--- config.mk ---
export PLATFORM = ihp-sg13g2
export DESIGN_NAME = int_sequencer_flat
export DESIGN_NICKNAME = d
export VERILOG_FILES = /design/src/rtl/int_sequencer_if.sv /design/src/rtl/int_sequencer.sv /design/src/flat_wrapper.sv
export SDC_FILE = /design/constraint.sdc
export NUM_CORES = 1
export LEC_CHECK = 0
export BUFFER_PORTS_ARGS = -buffer_cell sg13g2_buf_4
export CORE_ASPECT_RATIO = 1.1
export CORE_MARGIN = 20
export CORE_UTILIZATION = 62
export CTS_BUF_LIST = sg13g2_buf_2 sg13g2_buf_4 sg13g2_buf_8
export DETAILED_ROUTE_END_ITERATION = 6
export PLACE_DENSITY = 0.95
export SYNTH_ARGS = -nofsm -noshare
export SYNTH_HDL_FRONTEND = slang
export SYNTH_SLANG_ARGS = --single-unit
export TNS_END_PERCENT = 10
--- constraint.sdc ---
create_clock -name clk -period 3.05 [get_ports clk]
set_clock_uncertainty 0.05 [all_clocks]
set_input_delay 0.305 -clock clk [delete_from_list [all_inputs] [get_ports clk]]
set_output_delay 0.305 -clock clk [all_outputs]
set_load 0.02 [all_outputs]
--- src/rtl/int_sequencer_if.sv ---
// PIC handshake plus data-memory port of the interrupt sequencer.
// The master side is the sequencer; the slave side is the PIC and memory.
interface int_sequencer_if;
  logic        interrupt;
  logic [15:0] intVect;
  logic        intAck;

  logic [15:0] mem_addr;
  logic [7:0]  mem_dout;
  logic        mem_w_en;
  logic        mem_r_en;
  logic [7:0]  mem_din;

  modport master (
    input  interrupt, intVect, mem_din,
    output intAck, mem_addr, mem_dout, mem_w_en, mem_r_en
  );

  modport slave (
    output interrupt, intVect, mem_din,
    input  intAck, mem_addr, mem_dout, mem_w_en, mem_r_en
  );
endinterface

--- src/rtl/int_sequencer.sv ---
// CPU-side interrupt entry/return sequencer: pushes PC and flags on entry,
// pops them on reti, and drives the PIC acknowledge and the global enable.
module int_sequencer #(
  parameter int FLAG_W = 4
) (
  input  logic                 clk,
  input  logic                 reset,
  int_sequencer_if.master      bus,
  input  logic                 boundary,
  input  logic                 ei,
  input  logic                 di,
  input  logic                 reti,
  input  logic [15:0]          pc_in,
  input  logic [15:0]          sp_in,
  input  logic [FLAG_W-1:0]    flags_in,
  output logic                 busy,
  output logic                 pc_load,
  output logic [15:0]          pc_out,
  output logic                 sp_load,
  output logic [15:0]          sp_out,
  output logic                 flags_load,
  output logic [FLAG_W-1:0]    flags_out,
  output logic                 ie
);

  typedef enum logic [3:0] {
    IDLE,
    PUSH_H,
    PUSH_L,
    PUSH_F,
    VECTOR,
    POP_F,
    POP_L,
    POP_H,
    RET
  } state_e;

  state_e            state_q, state_d;
  logic              ie_q, ie_d;
  logic [15:0]       sp_q, sp_d;
  logic [15:0]       pc_q, pc_d;
  logic [7:0]        fbyte_q, fbyte_d;
  logic [7:0]        pc_l_q, pc_l_d;

  logic              busy_q, busy_d;
  logic              int_ack_q, int_ack_d;
  logic              pc_load_q, pc_load_d;
  logic              sp_load_q, sp_load_d;
  logic              flags_load_q, flags_load_d;
  logic [15:0]       sp_out_q, sp_out_d;
  logic [FLAG_W-1:0] flags_out_q, flags_out_d;
  logic [15:0]       mem_addr_q, mem_addr_d;
  logic [7:0]        mem_dout_q, mem_dout_d;
  logic              mem_w_en_q, mem_w_en_d;
  logic              mem_r_en_q, mem_r_en_d;

  // Flag byte saved on entry: ie in bit 7, flags in the low bits.
  logic [7:0] entry_fbyte;

  always_comb begin
    entry_fbyte                = '0;
    entry_fbyte[FLAG_W-1:0]    = flags_in;
    entry_fbyte[7]             = ie_q;
  end

  always_comb begin
    // NOTE: every variable gets a default first so no path leaves it
    // unassigned; otherwise synthesis infers a latch.
    state_d      = state_q;
    ie_d         = ie_q;
    sp_d         = sp_q;
    pc_d         = pc_q;
    fbyte_d      = fbyte_q;
    pc_l_d       = pc_l_q;
    int_ack_d    = 1'b0;
    pc_load_d    = 1'b0;
    sp_load_d    = 1'b0;
    flags_load_d = 1'b0;
    sp_out_d     = '0;
    flags_out_d  = '0;
    mem_addr_d   = '0;
    mem_dout_d   = '0;
    mem_w_en_d   = 1'b0;
    mem_r_en_d   = 1'b0;

    unique case (state_q)
      IDLE: begin
        if (boundary) begin
          if (reti) begin
            state_d    = POP_F;
            sp_d       = sp_in;
            mem_r_en_d = 1'b1;
            mem_addr_d = sp_in + 16'd1;
          end else if (bus.interrupt && ie_q) begin
            state_d    = PUSH_H;
            sp_d       = sp_in;
            pc_d       = pc_in;
            fbyte_d    = entry_fbyte;
            mem_w_en_d = 1'b1;
            mem_addr_d = sp_in;
            mem_dout_d = pc_in[15:8];
          end else if (di) begin
            ie_d = 1'b0;
          end else if (ei) begin
            ie_d = 1'b1;
          end
        end
      end

      PUSH_H: begin
        state_d    = PUSH_L;
        mem_w_en_d = 1'b1;
        mem_addr_d = sp_q - 16'd1;
        mem_dout_d = pc_q[7:0];
      end

      PUSH_L: begin
        state_d    = PUSH_F;
        mem_w_en_d = 1'b1;
        mem_addr_d = sp_q - 16'd2;
        mem_dout_d = fbyte_q;
      end

      PUSH_F: begin
        state_d   = VECTOR;
        int_ack_d = 1'b1;
        pc_load_d = 1'b1;
        sp_load_d = 1'b1;
        sp_out_d  = sp_q - 16'd3;
      end

      VECTOR: begin
        state_d = IDLE;
        ie_d    = 1'b0;
      end

      POP_F: begin
        state_d    = POP_L;
        mem_r_en_d = 1'b1;
        mem_addr_d = sp_q + 16'd2;
      end

      POP_L: begin
        state_d    = POP_H;
        mem_r_en_d = 1'b1;
        mem_addr_d = sp_q + 16'd3;
        fbyte_d    = bus.mem_din;
      end

      // ie is restored here so the handler's caller sees it during RET.
      POP_H: begin
        state_d      = RET;
        pc_l_d       = bus.mem_din;
        pc_load_d    = 1'b1;
        flags_load_d = 1'b1;
        sp_load_d    = 1'b1;
        sp_out_d     = sp_q + 16'd3;
        flags_out_d  = fbyte_q[FLAG_W-1:0];
        ie_d         = fbyte_q[7];
      end

      RET: begin
        state_d = IDLE;
      end

      default: begin
        state_d = IDLE;
      end
    endcase

    busy_d = (state_d != IDLE);
  end

  always_ff @(posedge clk) begin
    if (reset) begin
      // NOTE: the saved-context registers are reset along with the control
      // state so a sequence aborted by reset leaves no stale PC or flags.
      state_q      <= IDLE;
      ie_q         <= 1'b0;
      sp_q         <= '0;
      pc_q         <= '0;
      fbyte_q      <= '0;
      pc_l_q       <= '0;
      busy_q       <= 1'b0;
      int_ack_q    <= 1'b0;
      pc_load_q    <= 1'b0;
      sp_load_q    <= 1'b0;
      flags_load_q <= 1'b0;
      sp_out_q     <= '0;
      flags_out_q  <= '0;
      mem_addr_q   <= '0;
      mem_dout_q   <= '0;
      mem_w_en_q   <= 1'b0;
      mem_r_en_q   <= 1'b0;
    end else begin
      // NOTE: non-blocking assignments so every flop samples the values
      // from before this edge, independent of statement order.
      state_q      <= state_d;
      ie_q         <= ie_d;
      sp_q         <= sp_d;
      pc_q         <= pc_d;
      fbyte_q      <= fbyte_d;
      pc_l_q       <= pc_l_d;
      busy_q       <= busy_d;
      int_ack_q    <= int_ack_d;
      pc_load_q    <= pc_load_d;
      sp_load_q    <= sp_load_d;
      flags_load_q <= flags_load_d;
      sp_out_q     <= sp_out_d;
      flags_out_q  <= flags_out_d;
      mem_addr_q   <= mem_addr_d;
      mem_dout_q   <= mem_dout_d;
      mem_w_en_q   <= mem_w_en_d;
      mem_r_en_q   <= mem_r_en_d;
    end
  end

  // The vector must be the one presented in the ack cycle, and the popped
  // PC high byte arrives in the RET cycle, so pc_out bypasses a register.
  always_comb begin
    pc_out = '0;
    if (pc_load_q) begin
      pc_out = (state_q == VECTOR) ? bus.intVect : {bus.mem_din, pc_l_q};
    end
  end

  assign busy         = busy_q;
  assign pc_load      = pc_load_q;
  assign sp_load      = sp_load_q;
  assign sp_out       = sp_out_q;
  assign flags_load   = flags_load_q;
  assign flags_out    = flags_out_q;
  assign ie           = ie_q;
  assign bus.intAck   = int_ack_q;
  assign bus.mem_addr = mem_addr_q;
  assign bus.mem_dout = mem_dout_q;
  assign bus.mem_w_en = mem_w_en_q;
  assign bus.mem_r_en = mem_r_en_q;

endmodule

--- src/flat_wrapper.sv ---
// flat-port wrapper written by rule: the top's interface ports become plain ports
module int_sequencer_flat 
#(
  parameter int FLAG_W = 4
)
  (clk, reset, boundary, ei, di, reti, pc_in, sp_in, flags_in, busy, pc_load, pc_out, sp_load, sp_out, flags_load, flags_out, ie, bus_interrupt, bus_intVect, bus_mem_din, bus_intAck, bus_mem_addr, bus_mem_dout, bus_mem_w_en, bus_mem_r_en);
  int_sequencer_if bus_i ();
  input  logic clk;
  input  logic reset;
  input  logic boundary;
  input  logic ei;
  input  logic di;
  input  logic reti;
  input  logic [15:0] pc_in;
  input  logic [15:0] sp_in;
  input  logic [FLAG_W-1:0] flags_in;
  output logic busy;
  output logic pc_load;
  output logic [15:0] pc_out;
  output logic sp_load;
  output logic [15:0] sp_out;
  output logic flags_load;
  output logic [FLAG_W-1:0] flags_out;
  output logic ie;
  input wire logic [$bits(bus_i.interrupt)-1:0] bus_interrupt;
  input wire logic [$bits(bus_i.intVect)-1:0] bus_intVect;
  input wire logic [$bits(bus_i.mem_din)-1:0] bus_mem_din;
  output wire logic [$bits(bus_i.intAck)-1:0] bus_intAck;
  output wire logic [$bits(bus_i.mem_addr)-1:0] bus_mem_addr;
  output wire logic [$bits(bus_i.mem_dout)-1:0] bus_mem_dout;
  output wire logic [$bits(bus_i.mem_w_en)-1:0] bus_mem_w_en;
  output wire logic [$bits(bus_i.mem_r_en)-1:0] bus_mem_r_en;
  assign bus_i.interrupt = bus_interrupt;
  assign bus_i.intVect = bus_intVect;
  assign bus_i.mem_din = bus_mem_din;
  assign bus_intAck = bus_i.intAck;
  assign bus_mem_addr = bus_i.mem_addr;
  assign bus_mem_dout = bus_i.mem_dout;
  assign bus_mem_w_en = bus_i.mem_w_en;
  assign bus_mem_r_en = bus_i.mem_r_en;
  int_sequencer #(.FLAG_W(FLAG_W)) u_core (.clk(clk), .reset(reset), .bus(bus_i), .boundary(boundary), .ei(ei), .di(di), .reti(reti), .pc_in(pc_in), .sp_in(sp_in), .flags_in(flags_in), .busy(busy), .pc_load(pc_load), .pc_out(pc_out), .sp_load(sp_load), .sp_out(sp_out), .flags_load(flags_load), .flags_out(flags_out), .ie(ie));
endmodule
--- ihp-sg13g2_excerpts/config.mk ---
# Excerpt of ihp-sg13g2/config.mk
# The design's config.mk overrides what is set with ?=.
export DONT_USE_CELLS += \
sg13g2_lgcp_1 \
sg13g2_sighold \
sg13g2_slgcp_1 \
sg13g2_dfrbp_2
export CORE_MARGIN ?= 17.5
export PLACE_DENSITY ?= 0.65
export MIN_ROUTING_LAYER    ?= Metal2
export MAX_ROUTING_LAYER    ?= Metal5
--- ihp-sg13g2_excerpts/tech.lef ---
# Excerpt of ihp-sg13g2/lef/sg13g2_tech.lef
LAYER Metal1
  TYPE ROUTING ;
  DIRECTION HORIZONTAL ;
  PITCH 0.42 ;
  WIDTH 0.16 ;
END Metal1
LAYER Metal2
  TYPE ROUTING ;
  DIRECTION VERTICAL ;
  PITCH 0.48 ;
  WIDTH 0.20 ;
END Metal2
LAYER Metal3
  TYPE ROUTING ;
  DIRECTION HORIZONTAL ;
  PITCH 0.42 ;
  WIDTH 0.20 ;
END Metal3
LAYER Metal4
  TYPE ROUTING ;
  DIRECTION VERTICAL ;
  PITCH 0.48 ;
  WIDTH 0.20 ;
END Metal4
LAYER Metal5
  TYPE ROUTING ;
  DIRECTION HORIZONTAL ;
  PITCH 0.42 ;
  WIDTH 0.20 ;
END Metal5
# Excerpt of ihp-sg13g2/lef/sg13g2_stdcell.lef
SITE CoreSite
  CLASS CORE ;
  SIZE 0.48 BY 3.78 ;
END CoreSite
--- ihp-sg13g2_excerpts/setRC.tcl ---
# Excerpt of ihp-sg13g2/setRC.tcl
# Resistance in kohm and capacitance in pF, per um of wire. Final timing uses extracted values instead.
set_layer_rc -layer Metal2 -resistance 2.53519E-03 -capacitance 1.69121E-04
set_layer_rc -layer Metal3 -resistance 1.54329E-03 -capacitance 1.82832E-04
set_layer_rc -layer Metal4 -resistance 6.31424E-04 -capacitance 1.66454E-04
set_layer_rc -layer Metal5 -resistance 6.84051E-04 -capacitance 8.57431E-05
set_wire_rc -signal -resistance 2.07259E-03 -capacitance 1.73072E-04
set_wire_rc -clock -resistance 2.48603E-03 -capacitance 1.44812E-04
--- ihp-sg13g2_excerpts/cells.lib ---
/* An excerpt, not the whole library; the values are those that the flow read. It holds, for a
   selection of cell families, the type with the most instances after synthesis of the first run. It
   also covers part of the worst setup path after layout of the first run. Delay tables are given
   for some arcs of that path. Everything else is left out. */
/* ihp-sg13g2/lib/sg13g2_stdcell_typ_1p20V_25C.lib */
library (sg13g2_stdcell_typ_1p20V_25C) {
  delay_model : table_lookup;
  capacitive_load_unit (1,pf);
  leakage_power_unit : "1pW";
  time_unit : "1ns";
  voltage_unit : "1V";
  input_threshold_pct_fall : 50;
  input_threshold_pct_rise : 50;
  nom_temperature : 25;
  nom_voltage : 1.2;
  output_threshold_pct_fall : 50;
  output_threshold_pct_rise : 50;
  slew_lower_threshold_pct_fall : 20;
  slew_lower_threshold_pct_rise : 20;
  slew_upper_threshold_pct_fall : 80;
  slew_upper_threshold_pct_rise : 80;
  operating_conditions (sg13g2_stdcell_typ_1p20V_25C) {
    process : 1;
    temperature : 25;
    voltage : 1.2;
  }
  lu_table_template (TIMING_DELAY_7x7ds1) {
    variable_1 : input_net_transition;
    variable_2 : total_output_net_capacitance;
  }
  cell (sg13g2_a21oi_1) {
    area : 9.072;
    cell_leakage_power : 114.477;
    pin (Y) {
      direction : "output";
      function : "!((A1*A2)+B1)";
      max_capacitance : 0.3;
    }
    pin (A1) {
      direction : "input";
      capacitance : 0.00301392;
    }
    pin (A2) {
      direction : "input";
      capacitance : 0.00304949;
    }
    pin (B1) {
      direction : "input";
      capacitance : 0.00287829;
    }
  }
  cell (sg13g2_buf_1) {
    area : 7.2576;
    cell_leakage_power : 110.317;
    pin (X) {
      direction : "output";
      function : "A";
      max_capacitance : 0.3;
    }
    pin (A) {
      direction : "input";
      capacitance : 0.00226339;
    }
  }
  cell (sg13g2_dfrbpq_1) {
    area : 48.9888;
    cell_leakage_power : 510.516;
    pin (Q) {
      direction : "output";
      function : "IQ";
      max_capacitance : 0.3;
    }
    pin (CLK) {
      direction : "input";
      capacitance : 0.00276968;
    }
    pin (D) {
      direction : "input";
      capacitance : 0.00141962;
    }
    pin (RESET_B) {
      direction : "input";
      capacitance : 0.00508666;
    }
    ff (IQ,IQN) {
      clear : "RESET_B'";
      clocked_on : "CLK";
      next_state : "D";
    }
  }
  cell (sg13g2_nand2_1) {
    area : 7.2576;
    cell_leakage_power : 81.2456;
    pin (Y) {
      direction : "output";
      function : "!(A*B)";
      max_capacitance : 0.3;
      timing () {
        related_pin : "A";
        timing_sense : negative_unate;
        timing_type : combinational;
        cell_fall (TIMING_DELAY_7x7ds1) {
          index_1 ("0.0186, 0.0966, 0.174, 0.3294, 0.6408, 1.263, 2.5074");
          index_2 ("0.001, 0.0234, 0.039, 0.0648, 0.108, 0.18, 0.3");
          values ( \
            "0.0301493, 0.124142, 0.187883, 0.29313, 0.469409, 0.762919, 1.25192", \
            "0.0529312, 0.165599, 0.230177, 0.335584, 0.511926, 0.805905, 1.2946", \
            "0.0657727, 0.201198, 0.27019, 0.377409, 0.55381, 0.84744, 1.33675", \
            "0.083334, 0.257155, 0.338092, 0.455491, 0.636576, 0.930417, 1.41947", \
            "0.108238, 0.339725, 0.442995, 0.58445, 0.789091, 1.09727, 1.58804", \
            "0.142924, 0.458353, 0.594399, 0.778627, 1.03151, 1.38982, 1.91688", \
            "0.191579, 0.617376, 0.80621, 1.05328, 1.38733, 1.84044, 2.47157" \
          );
        }
      }
    }
    pin (A) {
      direction : "input";
      capacitance : 0.00288593;
    }
    pin (B) {
      direction : "input";
      capacitance : 0.00297812;
    }
  }
  cell (sg13g2_nor2_1) {
    area : 7.2576;
    cell_leakage_power : 82.9235;
    pin (Y) {
      direction : "output";
      function : "!(A+B)";
      max_capacitance : 0.3;
    }
    pin (A) {
      direction : "input";
      capacitance : 0.00304068;
    }
    pin (B) {
      direction : "input";
      capacitance : 0.00291906;
    }
  }
  cell (sg13g2_nor2b_1) {
    area : 9.072;
    pin (Y) {
      direction : "output";
      function : "!(A+!B_N)";
      max_capacitance : 0.3;
      timing () {
        related_pin : "B_N";
        timing_sense : positive_unate;
        timing_type : combinational;
        cell_rise (TIMING_DELAY_7x7ds1) {
          index_1 ("0.0186, 0.0966, 0.174, 0.3294, 0.6408, 1.263, 2.5074");
          index_2 ("0.001, 0.0234, 0.039, 0.0648, 0.108, 0.18, 0.3");
          values ( \
            "0.0718906, 0.203199, 0.292994, 0.441362, 0.689935, 1.10338, 1.79305", \
            "0.105429, 0.236985, 0.327056, 0.475574, 0.724119, 1.13847, 1.82787", \
            "0.126989, 0.258726, 0.348764, 0.49739, 0.746092, 1.15988, 1.85035", \
            "0.15766, 0.290193, 0.380441, 0.529099, 0.777586, 1.19165, 1.88131", \
            "0.199678, 0.335331, 0.425212, 0.574097, 0.822785, 1.23694, 1.92687", \
            "0.257633, 0.399417, 0.489182, 0.638048, 0.887326, 1.3009, 1.99071", \
            "0.33249, 0.488753, 0.578974, 0.728364, 0.977157, 1.39116, 2.08124" \
          );
        }
      }
    }
    pin (A) {
      direction : "input";
      capacitance : 0.00292348;
    }
    pin (B_N) {
      direction : "input";
      capacitance : 0.00226593;
    }
  }
}
Use of the excerpt's cells after synthesis of the first run.
Instances and area: nand2_1 (number 112, area 812.9 µm²); dfrbpq_1 (number 94, area 4604.9 µm²); a21oi_1 (number 88, area 798.3 µm²); nor2_1 (number 66, area 479.0 µm²); buf_1 (number 49, area 355.6 µm²); nor2b_1 (number 8, area 72.6 µm²); types not in the excerpt (30) (number 424, area 4810.3 µm²); total (number 841, area 11933.6 µm²).

Worst setup path after layout of the first run, arc by arc. Extracted parasitics: loads include the wires, and delays are computed at the effective capacitance, not at the whole load.

Path type: register to output. Launch clock arrival: 0.2247 ns.

Arcs: dfrbpq_1 (arc CLK -> Q, transitions rise -> rise, wire delay to the input 0.0000 ns, input transition 0.0309 ns, fanout 7, load capacitance 0.0301 pF, cell delay 0.2460 ns); nor2b_1 (arc B_N -> Y, transitions rise -> rise, wire delay to the input 0.0004 ns, input transition 0.1276 ns, fanout 6, load capacitance 0.0306 pF, cell delay 0.2868 ns); nand2_1 (arc A -> Y, transitions rise -> fall, wire delay to the input 0.0003 ns, input transition 0.2623 ns, fanout 3, load capacitance 0.0199 pF, cell delay 0.2078 ns); buf_1 (arc A -> X, transitions fall -> fall, wire delay to the input 0.0005 ns, input transition 0.1737 ns, fanout 8, load capacitance 0.0489 pF, cell delay 0.2199 ns); buf_1 (arc A -> X, transitions fall -> fall, wire delay to the input 0.0010 ns, input transition 0.1566 ns, fanout 8, load capacitance 0.0488 pF, cell delay 0.2152 ns); mux2_1 (arc S -> X, transitions fall -> rise, wire delay to the input 0.0004 ns, input transition 0.1559 ns, fanout 1, load capacitance 0.0074 pF, cell delay 0.1846 ns); and2_1 (arc B -> X, transitions rise -> rise, wire delay to the input 0.0001 ns, input transition 0.0473 ns, fanout 1, load capacitance 0.0048 pF, cell delay 0.0941 ns); buf_4 (arc A -> X, transitions rise -> rise, wire delay to the input 0.0000 ns, input transition 0.0358 ns, fanout 1, load capacitance 0.0241 pF, cell delay 0.0988 ns).

Arrival: 1.7810 ns. Required time: 2.6950 ns. Slack: 0.9140 ns.

==> results of run 1 <==
[cells in the mapped netlist, types with 4 or more instances]
master / instances
xnor2_1: 15
nor4_1: 12
mux4_1: 5
a221oi_1: 26
and3_1: 8
nor4_2: 7
buf_4: 5
o21ai_1: 36
inv_1: 26
nand2b_1: 10
nor3_1: 35
nand3_1: 25
and2_1: 42
nor2_1: 66
or2_1: 10
or3_1: 6
mux2_1: 20
buf_2: 37
nand2_1: 112
dfrbpq_1: 94
a21o_1: 10
a22oi_1: 39
nor2b_1: 8
and4_1: 6
buf_1: 49
a21oi_1: 88
nand3b_1: 4
nand4_1: 23
[per-layer routing]
layer	share of wire, %	vias to the layer above
Metal1	-	3401
Metal2	46	3167
Metal3	44	536
Metal4	9.3	47
Metal5	1.4	-
[where the power goes]
part           internal (mW)  total, mW  switching, mW
Sequential              1.74       1.77         0.0271
Combinational          0.236      0.586          0.350
Clock                  0.408      0.712          0.304
Total                   2.39       3.07          0.681
[worst max-delay path: stages (launching register included)]
cell and delay (ns):
dfrbpq_1 0.25, nor2b_1 0.29, nand2_1 0.21, buf_1 0.22, buf_1 0.22, mux2_1 0.18, and2_1 0.09, buf_4 0.10
[layout make-up]
| cell class | count | area share (%) |
|---|---|---|
| Tie cell | 94 | 4.64 |
| Multi-Input combinational cell | 626 | 43.0 |
| Timing Repair Buffer | 216 | 17.3 |
| Clock inverter | 2 | 0.0740 |
| Clock buffer | 17 | 2.73 |
| Sequential cell | 94 | 31.3 |
| Inverter | 26 | 0.962 |
[cell usage in the layout, fill, tap and decap left out, types with 4 or more instances in the layout]
master / count
nor2_1: 66
buf_8: 17
nand2b_1: 10
buf_1: 82
dfrbpq_1: 94
a21o_1: 10
buf_4: 134
nand3b_1: 4
nor4_2: 7
and3_1: 8
a22oi_1: 39
tiehi: 94
and2_1: 42
o21ai_1: 36
nor2b_1: 8
mux4_1: 5
and4_1: 6
a221oi_1: 26
inv_1: 28
nand2_1: 112
or2_1: 10
nand3_1: 25
nand4_1: 23
a21oi_1: 88
or3_1: 6
nor4_1: 12
xnor2_1: 15
mux2_1: 20
nor3_1: 35
[path summary, 6_finish.rpt]
check | from | to | slack, ns
max | u_core.state_q[2] | pc_out[4] | 0.91
min | pc_in[11] | u_core.bus.mem_dout[3] | 0.20
max reg2reg | u_core.state_q[1] | u_core.bus.mem_addr[13] | 0.97
min reg2reg | u_core.pc_q[4] | u_core.pc_q[4] | 0.25
[cell families after synthesis]
family,count (synthesis),share of synthesized area [%]
buf+inv,120,8.36
flops,94,38.6
simple gates,384,29.0
compound gates,199,17.2
mux,25,4.64
other cells,1,0.0608
xor+xnor,18,2.19
[flip-flops by register name, summed over array words and instances (netlist names)]
signal               flops
u_core.bus.mem_addr     16
u_core.bus.mem_w_en      1
u_core.sp_q             16
u_core.bus.mem_r_en      1
u_core.pc_load           1
u_core.sp_out           16
u_core.ie                1
u_core.bus.mem_dout      8
u_core.flags_out         4
u_core.pc_q              8
u_core.flags_load        1
u_core.state_q           3
u_core.pc_l_q            8
u_core.fbyte_q           8
u_core.busy              1
u_core.bus.intAck        1
[per-stage QoR]
step | util, % | setup slack, ns | total power, mW | cells
finish | 79.7 | 0.914 | 3.07 | 1075
global route | 79.7 | 0.781 | 3.16 | 1075
CTS | 79.7 | 0.898 | 3.06 | 1075
detailed placement | 77.4 | 1.08 | 2.35 | 1056
global placement | 77.4 | 1.13 | 2.33 | 1056
floorplan | - | 1.49 | 2.15 | 934
==> results.json, run 1 <==
{
  "status": "complete, but fails checks",
  "violations": "max-fanout violations",
  "num_antenna_cells": 0,
  "tritoncts": "built",
  "overflow": 0,
  "placed_area_um2": 14300,
  "grt.busiest_layer": "Metal2",
  "synthCells": 841,
  "synth_area_leader_cell": "dfrbpq_1",
  "avgViaCountPerCell": 6.65,
  "die-area_um2": 32000,
  "tightest_slew_ns": 0.443,
  "clock.fmax_mhz": 468,
  "antenna_left": 0,
  "port_buffers": 134,
  "critPathLaunchType": "register",
  "postCtsSetupRepairBufs": 0,
  "syn_to_final_growth_pct": 23.2,
  "drive_gt1_share_pct": 15.3,
  "drv_fanout": 1,
  "tap_cells": 0,
  "hold_path_depth": 3,
  "grt_pass1_vias": 6803,
  "gr-usage-metal2_pct": 31.9,
  "fp.dieW_um": 172,
  "n_fill_cell": 780,
  "grt_use_metal3_pct": 20.5,
  "ys_ff_latch": 94,
  "cts_resized": 0,
  "multi_input_area_um2": 6320,
  "seqCellArea_um2": 4600,
  "timing.final.crit_share_pct": 70.0,
  "numCtsBuffers": 17,
  "finalHoldViolCount": 0,
  "syn_avg_cell_area_um2": 14.2,
  "routedWlPerCell_um": 28.6,
  "peakVddDrop_mv": 2.40,
  "drt-total-wl_mm": 30.7,
  "worstSkewPairLatency_ns": 0.23,
  "power_leakage_nw": 331,
  "core_um2": 18500,
  "cts.sinks": 94,
  "use_metal4_pct": 0.555,
  "slew_headroom_pct": 82.3,
  "syn-cell-area_um2": 11900,
  "cap_violations": 0,
  "grt_pass1_wl_mm": 47.0,
  "io_pins": 135,
  "clk_pin_slew_worst_paths_ns": 0.03,
  "ys_top_cells_by_area": "dfrbpq_1 39%, nand2_1 6.8%, a21oi_1 6.7%",
  "vias": 7151,
  "initialDrtViolationCount": 749,
  "synth_ff_type": "dfrbpq_1",
  "clk_path_buf_depth": 2,
  "hpwl_mm": 24.8,
  "route.detailed.drc": 0,
  "fin_area_um2": 14700,
  "end_kind": "primary output",
  "yosys.area.top_type_share_pct": 38.6,
  "start_util_pct": 64.6,
  "yosys_warnings": 1,
  "required_ns": 2.69,
  "drt_pass1_iterations": 5,
  "grtUsageTotal_pct": 13.0,
  "wl_metal4_mm": 2.86,
  "htreeDepth": 4,
  "metal2_length_mm": 14.0,
  "reg2reg_depth": 9,
  "hp-class": "input port to register",
  "final.setup.tns_ns": 0,
  "hold_buffers": 0,
  "power.density_nw_per_um2": 209,
  "final-setup-viol-count": 0,
  "yosys.cell_types.count": 36,
  "num_rows": 37,
  "drv_slew": 0,
  "ys_seq_area_share_pct": 38.6,
  "grt_setup_unrepaired": "no",
  "antenna_found_initial": 0,
  "period_needed_ns": 2.14,
  "gp_congestion": 0.566,
  "clockRootBuffer": "buf_8",
  "grt_max_degree": 17,
  "crit_type": "register to primary output",
  "wl_metal3_mm": 13.5,
  "path_max_fanout": 8,
  "arrival_ns": 1.78,
  "fin_nets": 1142,
  "whs_ns": 0.198,
  "die_y_um": 186
}
(Power assumes the default switching activity.)
==> run 2: changes to the inputs <==
--- a/config.mk
+++ b/config.mk
@@ -5,10 +5,11 @@
 export SDC_FILE = /design/constraint.sdc
 export NUM_CORES = 1
 export LEC_CHECK = 0
+export ABC_AREA = 1
 export BUFFER_PORTS_ARGS = -buffer_cell sg13g2_buf_4
 export CORE_ASPECT_RATIO = 1.1
 export CORE_MARGIN = 20
-export CORE_UTILIZATION = 62
+export CORE_UTILIZATION = 57
 export CTS_BUF_LIST = sg13g2_buf_2 sg13g2_buf_4 sg13g2_buf_8
 export DETAILED_ROUTE_END_ITERATION = 6
 export PLACE_DENSITY = 0.95
==> constraint.sdc (replaced) <==
create_clock -name clk -period 2.22 [get_ports clk]
set_clock_uncertainty 0.05 [all_clocks]
set_input_delay 0.222 -clock clk [delete_from_list [all_inputs] [get_ports clk]]
set_output_delay 0.222 -clock clk [all_outputs]
set_load 0.02 [all_outputs]
==> results.json, run 2 <==
{
  "overflow": 0,
  "slew_headroom_pct": 80.8,
  "ys_top_cells_by_area": "dfrbpq_1 44%, a21oi_1 9.7%, o21ai_1 7.5%",
  "reg2reg_slack_ns": 0.11,
  "drv_slew": 0,
  "clock_power_share_pct": 23.1,
  "die-area_um2": 30800,
  "hpwl_mm": 20.4,
  "grt_setup_unrepaired": "yes",
  "vias": 6297,
  "violations": "max-fanout violations",
  "clk_path_buf_depth": 2,
  "min_from": "pc_in[11]",
  "antenna_left": 0,
  "critPathLaunchType": "register",
  "grt_pass1_wl_mm": 40.2,
  "n_fill_cell": 675,
  "htreeDepth": 4,
  "initialDrtViolationCount": 521,
  "grtUsageTotal_pct": 11.5,
  "whs_ns": 0.0283,
  "num_rows": 36,
  "period_needed_ns": 2.11,
  "antenna_found_initial": 0,
  "die_y_um": 182,
  "port_buffers": 134,
  "grt_max_degree": 17,
  "final-setup-viol-count": 0,
  "synth_ff_type": "dfrbpq_1",
  "yosys_warnings": 1,
  "avgViaCountPerCell": 6.03,
  "seqCellArea_um2": 4610,
  "hp-class": "input port to register",
  "timing.rr.start": "u_core.sp_q[1]",
  "synthCells": 753,
  "p_int_mw": 3.28,
  "peakVddDrop_mv": 5.51,
  "clock.fmax_mhz": 473,
  "io_pins": 135,
  "routedWlPerCell_um": 26.3,
  "seqPwrFrac_pct": 57.3,
  "ys_ff_latch": 94,
  "yosys.area.top_type_share_pct": 44.0,
  "end_kind": "register",
  "tightest_slew_ns": 0.481,
  "syn-cell-area_um2": 10500,
  "switchingPower_mw": 0.996,
  "syn_avg_cell_area_um2": 13.9,
  "drv_fanout": 1,
  "crit_type": "register to register",
  "fin_nets": 1111,
  "drive_gt1_share_pct": 21.7,
  "drt_pass1_iterations": 4,
  "status": "complete, but fails checks",
  "setup.worst_path.start": "u_core.sp_q[1]",
  "power.density_nw_per_um2": 309,
  "timing.final.crit_share_pct": 95.2,
  "yosysMostFrequentCell": "a21oi_1",
  "core_um2": 17500,
  "worstSkewPairLatency_ns": 0.34,
  "power_switching_share_pct": 23.3,
  "numCtsBuffers": 17,
  "route.detailed.drc": 0,
  "grt_pass1_vias": 5801,
  "fp.dieW_um": 169,
  "clockRootBuffer": "buf_4",
  "path_max_fanout": 5,
  "drt-total-wl_mm": 27.5,
  "yosys.cell_types.count": 31,
  "layout_common_cells": "135 x buf_4, 111 x a21oi_1, 94 x tiehi",
  "tap_cells": 0,
  "finalHoldViolCount": 0,
  "required_ns": 2.39,
  "syn_to_final_growth_pct": 32.3,
  "gp_congestion": 0.580,
  "start_util_pct": 59.7,
  "combinationalPowerShare_pct": 19.6,
  "tritoncts": "built",
  "final_common_cell": "buf_4",
  "cts.sinks": 94,
  "cap_violations": 0,
  "clk_pin_slew_worst_paths_ns": 0.04,
  "arrival_ns": 2.29,
  "synthTopCellsByCount": "112 x a21oi_1, 94 x dfrbpq_1, 88 x inv_1, 86 x o21ai_1, 75 x nand2_1",
  "multi_input_area_um2": 4790,
  "num_antenna_cells": 0,
  "synth_area_leader_cell": "dfrbpq_1",
  "placed_area_um2": 13000,
  "ys_seq_area_share_pct": 44.0,
  "fin_area_um2": 13800,
  "power_leakage_nw": 342
}
run 2: worst paths after layout:
| kind | depth (start not counted) | end |
|---|---|---|
| worst max-delay path | 24 | u_core.bus.mem_addr[15] |
| worst max register to register | 24 | u_core.bus.mem_addr[15] |
| worst min-delay path | 3 | u_core.bus.mem_dout[3] |
| worst min register to register | 1 | u_core.sp_out[0] |
run 2: worst max-delay path: stages, from the launching register on:
cell and delay [ns]:
dfrbpq_2 0.21, nor2_1 0.07, nor2_2 0.10, inv_2 0.05
nor2_2 0.08, inv_2 0.05, nor2_2 0.08, inv_1 0.06
nor2_2 0.07, inv_2 0.04, nor2_2 0.07, inv_1 0.05
nor2_2 0.06, inv_1 0.05, nor2_2 0.07, inv_1 0.05
nor2_2 0.07, inv_2 0.04, nor3_2 0.11, nand2_2 0.08
nor2_2 0.08, nand2_1 0.08, xnor2_1 0.12, a221oi_1 0.14
a21oi_1 0.08
run 2: kinds of logic (layout without fill, tap and decap cells):
| kind of cell | Yosys count | in the layout | share of synthesized area [%] |
|---|---|---|---|
| simple gates | 241 | 241 | 19.2 |
| compound gates | 234 | 234 | 21.5 |
| buf+inv | 149 | 347 | 10.5 |
| flops | 94 | 94 | 44.0 |
| xor+xnor | 34 | 34 | 4.72 |
| other cells | 1 | 94 | 0.0694 |
run 2: what timing repair did:
action	4_1_cts	5_1_grt
pin swaps	2	10
resized for setup	4	14
hold buffers	6	9
endpoints found under the setup margin	3	8
setup buffers	2	12
endpoints found under the hold margin	6	9
run 2: power by group through the flow:
stage                     sequential, mW  clock, mW  combinational (mW)
after floorplan                     2.48          0               0.502
after global placement              2.47          0               0.744
after detailed placement            2.47          0               0.766
after CTS                           2.45      0.985               0.787
after global routing                2.45       1.05               0.914
final                               2.45      0.985               0.839
run 2: layer usage:
metal   wire length (um)  global-route usage (%)  part of all wire (%)
Metal2             14000                    31.2                    51
Metal3             10500                    16.0                    38
Metal4              2850                   0.660                    10
Metal5               105                       0                  0.38
run 2: per-stage QoR:
stage                     TNS [ns]  setup slack [ns]  power, mW  utilization (%)  instances
after floorplan                  0             0.219       2.98                -        846
after global placement           0             0.107       3.21             74.5        996
after detailed placement         0           0.00340       3.24             74.5        996
after CTS                        0           0.00190       4.22             77.5       1023
after global routing        -0.157           -0.0593       4.42             79.1       1044
final                            0             0.106       4.27             79.1       1044
run 2: area by class of cell:
cell class / count / share of cell area [%]
clock buffers: 17 / 2.83
clock inverters: 2 / 0.0787
inverters: 110 / 4.73
multi-input cells: 509 / 34.6
flip-flops and latches: 94 / 33.3
tie cells: 94 / 4.93
repair buffers: 218 / 19.5
==> run 3: changes to the inputs <==
--- a/config.mk
+++ b/config.mk
@@ -13,6 +13,7 @@
 export CTS_BUF_LIST = sg13g2_buf_2 sg13g2_buf_4 sg13g2_buf_8
 export DETAILED_ROUTE_END_ITERATION = 6
 export PLACE_DENSITY = 0.95
+export SETUP_SLACK_MARGIN = 0.2
 export SYNTH_ARGS = -nofsm -noshare
 export SYNTH_HDL_FRONTEND = slang
 export SYNTH_SLANG_ARGS = --single-unit
==> results.json, run 3 (same netlist as run 2, synthesis figures left out) <==
{
  "critPathLaunchType": "register",
  "layoutNonFillerInstCount": 1067,
  "dp_slack_ns": 0.00340,
  "clock.fmax_mhz": 477,
  "syn_to_final_growth_pct": 34.4,
  "clk_path_buf_depth": 2,
  "hpwl_mm": 20.4,
  "timing.rr.start": "u_core.state_q[1]",
  "required_ns": 2.39,
  "drt-total-wl_mm": 28.2,
  "tap_cells": 0,
  "tightest_slew_ns": 0.447,
  "whs_endpoint": "u_core.bus.mem_dout[0]",
  "drive_gt1_share_pct": 23.1,
  "htreeDepth": 4,
  "grt_pass1_wl_mm": 41.0,
  "io_pins": 135,
  "numCtsBuffers": 17,
  "min_from": "pc_in[8]",
  "timing.final.crit_share_pct": 94.4,
  "end_kind": "register",
  "layout_common_cells": "135 x buf_4, 110 x a21oi_1, 94 x tiehi",
  "crit_type": "register to register",
  "cts.sinks": 94,
  "die_y_um": 182,
  "final-setup-viol-count": 0,
  "fp.dieW_um": 169,
  "num_antenna_cells": 0,
  "gp_congestion": 0.580,
  "slew_headroom_pct": 82.2,
  "n_fill_cell": 633,
  "drv_slew": 0,
  "clockRootBuffer": "buf_4",
  "tritoncts": "built",
  "grt_setup_unrepaired": "yes",
  "vias": 6482,
  "rr_endpoint": "u_core.bus.mem_addr[14]",
  "power_leakage_nw": 337,
  "multi_input_area_um2": 4830,
  "initialDrtViolationCount": 612,
  "worstSkewPairLatency_ns": 0.34,
  "seqCellArea_um2": 4620,
  "antenna_left": 0,
  "final_common_cell": "buf_4",
  "drt_pass1_iterations": 5,
  "overflow": 0,
  "port_buffers": 134,
  "post-route-util_pct": 80.3,
  "violations": "max-fanout violations",
  "status": "complete, but fails checks",
  "fin_total_pwr_mw": 4.30,
  "core_um2": 17500,
  "num_rows": 36,
  "drv_fanout": 1,
  "reg2reg_depth": 18,
  "routedWlPerCell_um": 26.4,
  "fin_nets": 1134,
  "hold_path_depth": 3,
  "setup_ws_ns": 0.123,
  "grtUsageTotal_pct": 11.7,
  "grt_max_degree": 17,
  "avgViaCountPerCell": 6.07,
  "die-area_um2": 30800,
  "grt_pass1_vias": 5887,
  "cap_violations": 0,
  "finalHoldViolCount": 0,
  "hp-class": "input port to register",
  "reg2reg_slack_ns": 0.12,
  "antenna_found_initial": 0,
  "path_max_fanout": 5,
  "route.detailed.drc": 0,
  "peakVddDrop_mv": 5.44,
  "arrival_ns": 2.27,
  "post-place-cells": 996,
  "clk_pin_slew_worst_paths_ns": 0.04,
  "final.setup.tns_ns": 0,
  "setup.worst_path.start": "u_core.state_q[1]",
  "start_util_pct": 59.7,
  "period_needed_ns": 2.10,
  "power.density_nw_per_um2": 306
}
run 3: cell types whose count changed in the layout (fill, tap and decap cells not counted), moves of 2 or more:
cell / before / now
buf_1: 68 / 90
inv_1: 89 / 84
inv_2: 21 / 26
nor2_1: 67 / 62
nor2_2: 26 / 31
nand2_1: 73 / 69
nand2_2: 14 / 18
buf_2: 1 / 3
dfrbpq_1: 89 / 87
dfrbpq_2: 5 / 7
run 3: worst max-delay path by stage:
stage / endpoint / cells after the start / slack (ns)
final: u_core.bus.mem_addr[14] / 18 / 0.12
after global routing: u_core.bus.mem_addr[14] / 18 / -0.02
after CTS: u_core.sp_out[14] / 16 / 0.20
after detailed placement: u_core.bus.mem_addr[15] / 24 / 0.003
after global placement: u_core.bus.mem_addr[15] / 24 / 0.11
after floorplan: u_core.bus.mem_addr[15] / 24 / 0.22
run 3: metal layers:
metal / global-route usage [%] / wire length (um) / vias up
Metal4: 0.836 / 3120 / 20
Metal2: 31.8 / 14100 / 2887
Metal5: 0 / 88 / -
Metal3: 16.2 / 10800 / 494
Metal1: - / - / 3081
run 3: worst max-delay path: stages, from the launching register on:
cell and delay, ns:
dfrbpq_1 0.21, inv_1 0.08, nand2_1 0.10, nor2_2 0.17
nor2_1 0.10, nor2_1 0.12, nand3_1 0.14, nand2_2 0.06
nand3_1 0.10, nand2_1 0.08, nand3_1 0.10, nand2_2 0.06
nand2_2 0.08, nand2_2 0.05, nand2b_1 0.08, o21ai_1 0.11
xnor2_1 0.12, nand2_1 0.09, a21oi_2 0.07
run 3: final cells by class:
cell class,instances,area share (%)
multi-input cells,509,34.4
clock inverters,2,0.0775
tie cells,94,4.85
clock buffers,17,2.79
inverters,110,4.73
flip-flops and latches,94,32.9
repair buffers,241,20.3
run 3: what timing repair did:
item / CTS / global route
resized for setup: 24 / 12
hold buffers: 6 / 8
setup buffers: 14 / 24
endpoints found under the setup margin: 9 / 19
endpoints found under the hold margin: 6 / 8
pin swaps: 12 / 23
run 3: stage by stage:
step	area, um2	hold slack, ns
floorplan	11100	0.209
global placement	13000	0.222
detailed placement	13000	0.232
CTS	13700	0.00275
global route	14100	-0.00166
finish	14100	0.0308
run 3: power breakdown:
part / internal (mW) / total [mW] / switching [mW]
registers: 2.41 / 2.45 / 0.0454
clock network: 0.547 / 0.982 / 0.435
logic: 0.339 / 0.872 / 0.533
total: 3.29 / 4.30 / 1.01
